File: src/rtl/modn_updown_counter.sv
// -----------------------------------------------------------------------------
// modn_updown_counter
//
// Parametrised modulo-N up/down counter used as a timebase / sequencer element.
// Counts over 0..MODULUS-1 in either direction, supports a range-checked
// synchronous load, registered one-cycle carry/borrow/load-error pulses, a
// combinational terminal-count flag and a one-shot mode that parks the counter
// in a HALT state at terminal count until the next valid load (or reset).
//
// Parameters
//   MODULUS  count range 0..MODULUS-1, legal 2..2**WIDTH
//   WIDTH    width of data_in / data_out
//
// Ports
//   clock     in   1      rising-edge clock
//   reset     in   1      asynchronous, active-high reset
//   enable    in   1      count enable
//   load      in   1      synchronous load request, wins over enable
//   mode      in   1      1 = count up, 0 = count down
//   one_shot  in   1      1 = halt at terminal count, 0 = wrap
//   data_in   in   WIDTH  load value
//   data_out  out  WIDTH  current count (registered)
//   tc        out  1      terminal count for the current direction
//   carry     out  1      one-cycle pulse after an up-wrap MODULUS-1 -> 0
//   borrow    out  1      one-cycle pulse after a down-wrap 0 -> MODULUS-1
//   load_err  out  1      one-cycle pulse after a rejected (out-of-range) load
//   done      out  1      high while halted in one-shot mode
// -----------------------------------------------------------------------------
module modn_updown_counter #(
    parameter int unsigned MODULUS = 12,
    parameter int unsigned WIDTH   = 4
) (
    input  logic             clock,
    input  logic             reset,
    input  logic             enable,
    input  logic             load,
    input  logic             mode,
    input  logic             one_shot,
    input  logic [WIDTH-1:0] data_in,
    output logic [WIDTH-1:0] data_out,
    output logic             tc,
    output logic             carry,
    output logic             borrow,
    output logic             load_err,
    output logic             done
);

    // Reject illegal parameter combinations at elaboration time.
    if (WIDTH < 1 || WIDTH > 31 || MODULUS < 2 ||
        64'(MODULUS) > (64'(1) << WIDTH)) begin : g_param_check
        $error("modn_updown_counter: need 2 <= MODULUS <= 2**WIDTH");
    end

    localparam logic [WIDTH-1:0] MaxCount = WIDTH'(MODULUS - 1);

    typedef enum logic [0:0] {
        StCount,
        StHalt
    } state_e;

    state_e           state_q;
    logic [WIDTH-1:0] count_q;
    logic             carry_q;
    logic             borrow_q;
    logic             load_err_q;
    logic             done_q;

    logic at_max;
    logic at_zero;
    logic load_ok;

    always_comb begin
        at_max  = (count_q == MaxCount);
        at_zero = (count_q == '0);
        // When MODULUS == 2**WIDTH every data_in value is in range.
        load_ok = (data_in <= MaxCount);
    end

    // Single-process FSM: state, count and all flags are registered together so
    // the pulses line up with the data_out value that caused them.
    always_ff @(posedge clock or posedge reset) begin
        if (reset) begin
            state_q    <= StCount;
            count_q    <= '0;
            carry_q    <= 1'b0;
            borrow_q   <= 1'b0;
            load_err_q <= 1'b0;
            done_q     <= 1'b0;
        end else begin
            // Pulses default low; re-asserted below only when re-caused.
            carry_q    <= 1'b0;
            borrow_q   <= 1'b0;
            load_err_q <= 1'b0;

            if (load) begin
                if (load_ok) begin
                    count_q <= data_in;
                    state_q <= StCount;
                    done_q  <= 1'b0;
                end else begin
                    load_err_q <= 1'b1;
                end
            end else if (enable && (state_q == StCount)) begin
                if (mode) begin
                    if (!at_max) begin
                        count_q <= count_q + WIDTH'(1);
                    end else if (!one_shot) begin
                        count_q <= '0;
                        carry_q <= 1'b1;
                    end else begin
                        state_q <= StHalt;
                        done_q  <= 1'b1;
                    end
                end else begin
                    if (!at_zero) begin
                        count_q <= count_q - WIDTH'(1);
                    end else if (!one_shot) begin
                        count_q  <= MaxCount;
                        borrow_q <= 1'b1;
                    end else begin
                        state_q <= StHalt;
                        done_q  <= 1'b1;
                    end
                end
            end
        end
    end

    assign data_out = count_q;
    assign carry    = carry_q;
    assign borrow   = borrow_q;
    assign load_err = load_err_q;
    assign done     = done_q;

    // Terminal count tracks mode combinationally so a direction change is seen
    // immediately, not one edge later.
    assign tc = mode ? at_max : at_zero;

endmodule

File: config.mk
export PLATFORM = ihp-sg13g2
export DESIGN_NAME = modn_updown_counter
export DESIGN_NICKNAME = d
export VERILOG_FILES = /design/src/rtl/modn_updown_counter.sv
export SDC_FILE = /design/constraint.sdc
export NUM_CORES = 1
export LEC_CHECK = 0
export ABC_AREA = 1
export BUFFER_PORTS_ARGS = -buffer_cell sg13g2_buf_2
export CAP_MARGIN = 15
export CORE_AREA = 20 20 83 86
export CTS_BUF_LIST = sg13g2_buf_16
export CTS_CLUSTER_DIAMETER = 100
export DETAILED_ROUTE_END_ITERATION = 12
export DIE_AREA = 0 0 103 106
export GPL_TIMING_DRIVEN = 0
export PLACE_DENSITY_LB_ADDON = 0.25
export SKIP_LAST_GASP = 1
export SYNTH_ARGS = -nofsm -noshare
export SYNTH_HDL_FRONTEND = slang
export SYNTH_SLANG_ARGS = --single-unit
File: constraint.sdc
create_clock -name clock -period 1.1 [get_ports clock]
set_clock_uncertainty 0.1 [all_clocks]
set_input_delay 0.11 -clock clock [delete_from_list [all_inputs] [get_ports clock]]
set_output_delay 0.11 -clock clock [all_outputs]
set_load 0.02 [all_outputs]
==> run_results.csv, run 1 <==
group,metric,value,unit
timing,fmax,956,MHz
cells_and_area,fillers,268,
critical_path,cpMaxStageDelayCell,"dfrbpq_2",
logic_synthesis,avgSynthCellArea,12.5,sq um
pwr,p_per_area,949,nW/um^2
critical_path,start_kind,"flip-flop",
timing,worstMarginPinSlew,230,ps
run,drv_cap,0,
floorplanning,top_level_ports,19,
routing,post_drt_wl_per_cell,19.3,um
routing,metal4_length,9,um
worst_hold_path,hold_path_class,"in2reg",
cells_and_area,final_area,1500,sq um
routing,drt-metal2-wl,1450,um
critical_path,worst-setup-path-type,"reg2out",
logic_synthesis,ys_seq_elements,9,
global_routing,grt_antenna_before_repair,0,
timing,rsz0062_at_grt,"true",
routing,vias,622,
routing,drt-pass1-iter-count,2,
timing,fin_hold_ws,78.0,ps
pwr,leakage,146,nW
worst_hold_path,hp-start,"enable",
outcome,status,"finished clean",
timing,relSlewSlack,90.8,%
critical_path,critPathRequiredTime,890,ps
critical_path,cpPeakStageDelay,200,ps
cells_and_area,diodes,0,
routing,vias_per_cell,5.02,
logic_synthesis,syn_inst,85,
critical_path,path_max_fanout,5,
logic_synthesis,synth.most_common_cell,"nand2_1",
timing,slew_viol_final,0,
placed_design,io_buffers,18,
global_routing,track_usage,3.19,%
critical_path,r2r_start,"data_out[0]$_DFFE_PP0P_",
routing,drc,0,
floorplanning,start_util,28.2,%
critical_path,critPathMostFrequentCell,"buf_2",
logic_synthesis,ys_types,14,
global_routing,grt_pass1_wl,3740,um
floorplanning,num_rows,16,
logic_synthesis,yosysTopAreaCellShare,41.4,%
critical_path,cp.arrival,840,ps
clock_network,cts_sinks,9,
clock_network,clk_pin_slew_worst_paths,20,ps
global_routing,grt.overflow.total,0,
timing,hold_viol_final,0,
timing,setup_ws,54.0,ps
critical_path,endpoint_kind,"output pin",
clock_network,cts-root-buf,"buf_16",
logic_synthesis,synth_top_area_cell,"dfrbpq_1",
timing,fin_crit,1050,ps
clock_network,clockBufferDepth,2,
pwr,max-vdd-ir-drop,0.00734,V
floorplanning,die-height,106,um
logic_synthesis,synthFlopType,"dfrbpq_1",
floorplanning,core,3770,sq um
logic_synthesis,yosys_warnings,1,
floorplanning,tap_cells,0,
routing,wl_metal3,937,um
cells_and_area,final_layout_size_suffix_gt1_share,29.0,%
logic_synthesis,synth_nets,95,
clock_network,htree_num_levels,1,
critical_path,path_cells,"nor2_2 > nand4_1 > buf_2 > nand2_2 > buf_2",
timing,finalCritPeriodShare,95.1,%
logic_synthesis,synthTopCellsByArea,"dfrbpq_1 41%, nand2_1 17%, nand3_1 6.8%",
pwr,p_total,1.42,mW
logic_synthesis,ys_seq_area_share,41.4,%
timing,drv_fanout,0,
placed_design,post-place-ws,-20.3,ps
clock_network,cts_tree,"built",
routing,drtIter0Drc,11,
global_routing,grt_max_degree,9,
placed_design,hpwlAfterDp,1770,um
floorplanning,die_area,10900,sq um
clock_network,postCtsHoldBufs,0,
clock_network,insertion_delay,120,ps
placed_design,place_area,1240,sq um
floorplanning,fp.dieW,103,um
cells_and_area,area_growth_syn_to_layout,40.9,%
cells_and_area,nNetsFinal,135,
logic_synthesis,synth_common_cells,"25 x nand2_1, 10 x inv_1, 9 x dfrbpq_1, 8 x nand3_1, 7 x nor2_1",
placed_design,gp_congestion,0.473,
critical_path,cp-startpoint,"data_out[0]$_DFFE_PP0P_",
routing,wirelength,2400,um
global_routing,grt_pass1_vias,618,
logic_synthesis,synth.cell_area,1070,sq um
timing,setup_viol,0,
timing,tns,0,ps
clock_network,numCtsBuffers,3,
routing,ant_nets,0,
-- worst paths after layout --
check | end | slack (ps) | cells past startpoint
worst max-delay path | tc | 50 | 5
worst min-delay path | borrow$_DFF_PP0_ | 80 | 3
worst max register to register | data_out[3]$_DFFE_PP0P_ | 70 | 8
worst min register to register | state_q$_DFFE_PP0P_ | 190 | 2
max in group asynchronous | data_out[3]$_DFFE_PP0P_ | 510 | 3
min in group asynchronous | load_err$_DFF_PP0_ | 100 | 2
-- metal layers --
layer / share of wire, % / GRT usage (%) / up-vias
Metal3: 39 / 4.44 / 4
Metal1: - / - / 357
Metal2: 60 / 9.01 / 261
Metal5: 0 / 0 / -
Metal4: 0.38 / 0 / 0
-- final cells by class --
cell class | count | area, sq um | share of cell area (%)
clock buffer | 3 | 136 | 9.07
clock inverter | 1 | 5.44 | 0.363
inverter | 11 | 63.5 | 4.23
multi-input combinational | 65 | 562 | 37.5
sequential | 9 | 445 | 29.6
timing repair buffer | 35 | 288 | 19.2
-- what timing repair did --
| item | CTS | global route |
|---|---|---|
| pin swaps | 1 | 3 |
| endpoints found under the setup margin | 7 | 8 |
| cloned | 0 | 0 |
| setup buffers | 5 | 11 |
| resized for setup | 2 | 1 |
-- stage by stage --
step	util (%)	instances
global route	39.8	124
detailed placement	32.7	104
floorplan	-	85
finish	39.8	124
global placement	32.5	103
CTS	37.6	113
-- state kept, by name (all words and copies together) (netlist names) --
register	cells
carry	1
done	1
data_out	4
state_q	1
load_err	1
borrow	1
-- layout by cell type (no fill, tap or decap) --
cell type	count
a21oi_1	6
a21oi_2	2
buf_1	16
buf_16	3
buf_2	19
dfrbpq_1	7
dfrbpq_2	2
inv_1	10
inv_2	2
nand2_1	25
nand2_2	5
nand3_1	8
nand4_1	2
nor2_1	7
nor2_2	2
nor2b_1	3
nor2b_2	1
o21ai_1	4
-- critical path: cells and delay by family, from the launching register on --
kind                   cells  cell delay, ps
DFF                        1             200
buffers and inverters      2             220
and+or+nand+nor            3             290
-- logic make-up after synthesis --
| group | count (synthesis) | share of synthesized area, % |
|---|---|---|
| flip-flops | 9 | 41.4 |
| AO/OA/AOI/OAI | 12 | 11.2 |
| AND/OR/NAND/NOR | 53 | 41.6 |
| buffers and inverters | 11 | 5.79 |
-- power by group --
| group | internal (mW) | switching (mW) |
|---|---|---|
| registers | 0.527 | 0.0480 |
| logic | 0.144 | 0.190 |
| clock network | 0.399 | 0.117 |
(Power assumes the default switching activity.)
==> run 2: changes to the inputs <==
- ABC_AREA: 1 -> not set
==> run 2 against run 1 <==
  * The flow now finishes with violations (setup timing)
  * Die area unchanged
  * Worst hold slack worse by 50 ps
  * Global-route usage down 0.077 points
  * Design area down 4.7%
  * Synthesized cell count down 29%
  * Utilization down 1.9 points
==> run_results.csv, run 2 <==
group,metric,value,unit
clock_network,htree_num_levels,1,
cells_and_area,nNetsFinal,112,
placed_design,gp_congestion,0.500,
placed_design,post-place-ws,-209,ps
logic_synthesis,synth_common_cells,"9 x dfrbpq_1, 7 x inv_1, 7 x o21ai_1, 6 x nand2_1, 5 x a21oi_1",
pwr,max-vdd-ir-drop,0.00362,V
routing,drc,0,
logic_synthesis,ys_types,22,
cells_and_area,diodes,0,
cells_and_area,final_layout_size_suffix_gt1_share,33.7,%
logic_synthesis,yosys_warnings,1,
cells_and_area,postLayoutCoreUtil,37.9,%
timing,worstMarginPinSlew,239,ps
global_routing,grt_pass1_wl,3610,um
timing,relSlewSlack,90.5,%
routing,vias_per_cell,5.68,
logic_synthesis,synthMuxAreaShare,1.96,%
logic_synthesis,synthFlopType,"dfrbpq_1",
cells_and_area,seq_area,448,sq um
routing,wl_metal3,1130,um
timing,hold_viol_final,0,
routing,metal4_length,5,um
logic_synthesis,ys_seq_elements,9,
logic_synthesis,yosysTopAreaCellShare,47.7,%
logic_synthesis,ys_seq_area_share,47.7,%
cells_and_area,final-instance-count-excl-fill,101,
floorplanning,die-height,106,um
cells_and_area,multi_input_area,454,sq um
cells_and_area,layout_common_cells,"18 x buf_2, 16 x buf_1, 8 x inv_1, 7 x o21ai_1, 6 x nand2_1",
global_routing,grt_pass1_vias,579,
floorplanning,tap_cells,0,
floorplanning,core,3770,sq um
clock_network,cts_sinks,9,
floorplanning,die_area,10900,sq um
cells_and_area,fillers,247,
logic_synthesis,synth-simple-area-share,21.2,%
routing,post_drt_wl_per_cell,23.7,um
global_routing,grt_max_degree,9,
routing,drtIter0Drc,44,
placed_design,hpwlAfterDp,1660,um
worst_hold_path,hold_path_class,"in2reg",
timing,drv_fanout,0,
clock_network,clockBufferDepth,2,
logic_synthesis,synth.most_common_cell,"dfrbpq_1",
timing,fmax,884,MHz
critical_path,endpoint_kind,"flip-flop",
critical_path,start_kind,"flip-flop",
placed_design,dp.cells,80,
routing,ant_nets,0,
cells_and_area,largest_reg_flops,4,
global_routing,track_usage,3.11,%
clock_network,clk_pin_slew_worst_paths,20,ps
timing,rsz0062_at_grt,"true",
outcome,status,"complete, but fails checks",
logic_synthesis,synthXorXnorAreaFrac,1.57,%
logic_synthesis,synthTopCellsByArea,"dfrbpq_1 48%, o21ai_1 6.9%, a21oi_1 4.9%",
cells_and_area,final_common_cell,"buf_2",
logic_synthesis,synth.cell_area,924,sq um
routing,wirelength,2390,um
cells_and_area,area_growth_syn_to_layout,54.8,%
floorplanning,fp.dieW,103,um
floorplanning,start_util,24.5,%
timing,slew_viol_final,0,
placed_design,io_buffers,18,
timing,fin_crit,1130,ps
timing,tns,-43.7,ps
routing,vias,574,
timing,setup_viol,2,
logic_synthesis,synth_comb_area_leader,"compound AO/OA/AOI/OAI gates",
logic_synthesis,avgSynthCellArea,15.4,sq um
critical_path,path_max_fanout,5,
clock_network,cts-root-buf,"buf_16",
clock_network,cts_tree,"built",
routing,drt-pass1-iter-count,4,
floorplanning,top_level_ports,19,
timing,finalCritPeriodShare,103,%
critical_path,critPathRequiredTime,990,ps
global_routing,grt.overflow.total,0,
clock_network,insertion_delay,120,ps
clock_network,numCtsBuffers,3,
logic_synthesis,synth_top_area_cell,"dfrbpq_1",
critical_path,worst-setup-path-type,"reg2reg",
global_routing,grt_antenna_before_repair,0,
timing,setup_ws,-31.2,ps
clock_network,postCtsHoldBufs,0,
logic_synthesis,syn_inst,60,
pwr,leakage,155,nW
critical_path,cp.arrival,1030,ps
routing,drt-metal2-wl,1250,um
floorplanning,num_rows,16,
pwr,p_per_area,933,nW/um^2
logic_synthesis,synth_nets,70,
run,drv_cap,0,
outcome,violations,"setup timing",
logic_synthesis,synth-compound-area-share,22.6,%
==> run 2: cell count changes in the layout (fill, tap and decap cells not counted), sizes merged, moves of 2 or more <==
cell,change
a21oi,-2
a221oi,+2
a22oi,+4
buf,+2
inv,-3
nand2,-23
nand2b,+3
nand3,-6
nor2,-7
nor2b,-3
nor4,+2
o21ai,+3
==> run 2: per-stage QoR <==
stage | hold WS (ps) | power [mW] | instance area (sq um)
after floorplan | 71.4 | 0.664 | 929
after global placement | 154 | 0.743 | 1090
after detailed placement | 154 | 0.754 | 1110
after CTS | 26.6 | 1.30 | 1370
after global routing | 32.1 | 1.38 | 1430
final | 28.3 | 1.33 | 1430
==> run 2: power by group <==
group | total, mW | internal (mW) | switching (mW)
clock | 0.508 | 0.399 | 0.109
sequential | 0.541 | 0.504 | 0.0365
combinational | 0.285 | 0.136 | 0.149
total | 1.33 | 1.04 | 0.294
==> run 2: logic make-up (layout without fill, tap and decap cells) <==
| logic type | Yosys count | after routing |
|---|---|---|
| and+or+nand+nor | 21 | 21 |
| xor gates and xnor gates | 1 | 1 |
| AOI/OAI and AO/OA | 20 | 20 |
| DFF | 9 | 9 |
| muxes | 1 | 1 |
| buffers and inverters | 8 | 49 |
==> run 2: what timing repair did <==
| item | CTS | global route |
|---|---|---|
| endpoints found under the setup margin | 7 | 8 |
| pin swaps | 8 | 6 |
| setup buffers | 13 | 8 |
| resized for setup | 3 | 4 |
| cloned | 0 | 0 |
==> run 2: final cells by class <==
cell class	count	share of cell area, %
sequential	9	31.3
multi-input combinational	43	31.7
clock buffer	3	9.52
clock inverter	1	0.381
inverter	8	3.17
timing repair buffer	37	23.9
==> run 2: path summary, 6_finish.rpt <==
check                                         from                       to  slack, ps  depth (start not counted)
setup / recovery           data_out[1]$_DFFE_PP0P_  data_out[0]$_DFFE_PP0P_        -30                          6
hold / removal                            one_shot         borrow$_DFF_PP0_         30                          2
setup reg to reg           data_out[1]$_DFFE_PP0P_  data_out[0]$_DFFE_PP0P_        -30                          6
hold reg to reg                   done$_DFFE_PP0P_         done$_DFFE_PP0P_        180                          2
max in group asynchronous                    reset  data_out[0]$_DFFE_PP0P_        460                          3
min in group asynchronous                    reset  data_out[3]$_DFFE_PP0P_        130                          2
==> run 2: worst max-delay path, stage by stage, from the launching register on <==
cell and delay, ps:
dfrbpq_2 200, or4_1 270, a21oi_2 100, o21ai_1 110
buf_4 100, o21ai_1 40, a22oi_1 80
==> run 2: routing by layer <==
metal	share of wire [%]	vias to the layer above	global-route usage (%)
Metal2	52	264	8.05
Metal1	-	306	-
Metal3	47	4	4.87
Metal5	0	-	0
Metal4	0.21	0	0
==> run 3: changes to the inputs <==
- clock period: 1.1 -> 1.05 ns (I/O delays scaled with it)
==> run 3 against run 2 <==
  * The run still ends with setup timing unresolved
  * Fmax fell by 3.0%
  * Total power rose by 3.9%
  * Design area fell by 0.25%
  * Routed wire length rose by 8.0%
  * Final cell count rose by 3.0%
  * Via count rose by 3.1%
  * Worst hold slack barely moved
  * Combinational power rose by 2%
  * Sequential share of layout area barely moved
  * Clock power rose by 5.5%
  * Global-route usage rose by 0.25 points
  * Flip-flop and latch count did not move
  * Largest power group unchanged
==> run_results.csv, run 3 (synthesized netlist as in run 2, its figures left out) <==
group,metric,value,unit
outcome,status,"complete, but fails checks",
outcome,violations,"setup timing",
clock_network,clk_pin_slew_worst_paths,20,ps
floorplanning,top_level_ports,19,
floorplanning,die_area,10900,sq um
global_routing,track_usage,3.36,%
clock_network,cts_sinks,9,
timing,fmax,857,MHz
cells_and_area,final_layout_size_suffix_gt1_share,31.7,%
routing,drt-pass1-iter-count,4,
critical_path,r2r_start,"data_out[2]$_DFFE_PP0P_",
pwr,leakage,154,nW
timing,fin_hold_ws,28.3,ps
cells_and_area,final_area,1430,sq um
timing,finalCritPeriodShare,111,%
critical_path,cp.arrival,1030,ps
critical_path,path_max_fanout,8,
critical_path,start_kind,"flip-flop",
critical_path,crit_end,"data_out[2]$_DFFE_PP0P_",
clock_network,cts_tree,"built",
global_routing,grt_pass1_vias,574,
critical_path,r2r_cells,6,
cells_and_area,diodes,0,
floorplanning,die-height,106,um
timing,fin_crit,1170,ps
timing,setup_viol,5,
timing,drv_fanout,0,
pwr,p_per_area,972,nW/um^2
global_routing,grt_pass1_wl,3860,um
clock_network,numCtsBuffers,3,
routing,wirelength,2590,um
timing,hold_viol_final,0,
cells_and_area,nNetsFinal,115,
routing,metal4_length,51,um
global_routing,grt.overflow.total,0,
floorplanning,tap_cells,0,
floorplanning,start_util,24.5,%
worst_hold_path,hold_path_class,"in2reg",
timing,worstMarginPinSlew,225,ps
global_routing,grt_antenna_before_repair,0,
cells_and_area,postLayoutCoreUtil,37.8,%
pwr,p_total,1.39,mW
placed_design,gp_congestion,0.486,
cells_and_area,final_common_cell,"buf_2",
timing,slew_viol_final,0,
floorplanning,core,3770,sq um
floorplanning,num_rows,16,
critical_path,worst-setup-path-type,"reg2reg",
placed_design,hpwlAfterDp,1700,um
clock_network,clockBufferDepth,2,
timing,relSlewSlack,91.0,%
clock_network,cts-root-buf,"buf_16",
critical_path,r2r-end,"data_out[2]$_DFFE_PP0P_",
routing,post_drt_wl_per_cell,24.9,um
timing,rsz0062_at_grt,"true",
critical_path,cp-startpoint,"data_out[2]$_DFFE_PP0P_",
clock_network,postCtsHoldBufs,0,
cells_and_area,largest_reg_flops,4,
routing,wl_metal3,1070,um
critical_path,critPathRequiredTime,920,ps
critical_path,endpoint_kind,"flip-flop",
clock_network,htree_num_levels,1,
cells_and_area,area_growth_syn_to_layout,54.4,%
routing,drtIter0Drc,45,
floorplanning,fp.dieW,103,um
global_routing,grt_max_degree,9,
routing,vias,592,
routing,drt-metal2-wl,1470,um
routing,drc,0,
cells_and_area,layout_common_cells,"20 x buf_2, 18 x buf_1, 8 x inv_1, 7 x o21ai_1",
placed_design,io_buffers,18,
pwr,max-vdd-ir-drop,0.00316,V
run,drv_cap,0,
critical_path,reg2reg_slack,-120,ps
routing,ant_nets,0,
placed_design,place_area,1110,sq um
timing,setup_ws,-117,ps
routing,vias_per_cell,5.69,
clock_network,insertion_delay,120,ps
run 3: timing repair:
item,4_1_cts,5_1_grt
setup buffers,17,9
resized for setup,3,4
setup endpoints to repair,7,8
pin swaps,9,6
cloned,0,0
run 3: worst min-delay path by stage:
| stage | endpoint | depth (start not counted) | start | slack [ps] |
|---|---|---|---|---|
| after floorplan | borrow$_DFF_PP0_ | 1 | one_shot | 70 |
| after global placement | carry$_DFF_PP0_ | 2 | one_shot | 150 |
| after detailed placement | carry$_DFF_PP0_ | 2 | one_shot | 150 |
| after CTS | carry$_DFF_PP0_ | 2 | one_shot | 30 |
| after global routing | carry$_DFF_PP0_ | 2 | one_shot | 40 |
| final | carry$_DFF_PP0_ | 2 | one_shot | 30 |
run 3: where the power goes:
part | internal [mW] | switching (mW)
registers | 0.526 | 0.0314
logic | 0.131 | 0.161
clock network | 0.418 | 0.118
run 3: cell type report:
cell class                 instances  area, sq um
clock buffer                       3          136
clock inverter                     1         5.44
fill                             256         2350
inverter                           8         45.4
multi-input combinational         43          443
sequential                         9          446
timing repair buffer              40          350
run 3: stage by stage:
stage	cells	worst slack (ps)	TNS [ps]
2_1_floorplan	60	-3.67	-3.84
3_3_place_gp	78	-138	-363
3_5_place_dp	80	-251	-977
4_1_cts	99	-109	-472
5_1_grt	104	-226	-750
6_report	104	-117	-374
run 3: critical path, cell delays in order (launching register included):
cell and delay (ps):
dfrbpq_1 260, nand2b_1 150, a21oi_2 50, o21ai_1 160, buf_1 110, o21ai_1 50
a221oi_1 150
run 3: per-layer routing:
layer	GRT usage, %	share of wire, %	vias to the layer above
Metal1	-	-	311
Metal2	9.43	57	269
Metal3	4.74	41	12
Metal4	0	2.0	0
Metal5	0	0	-
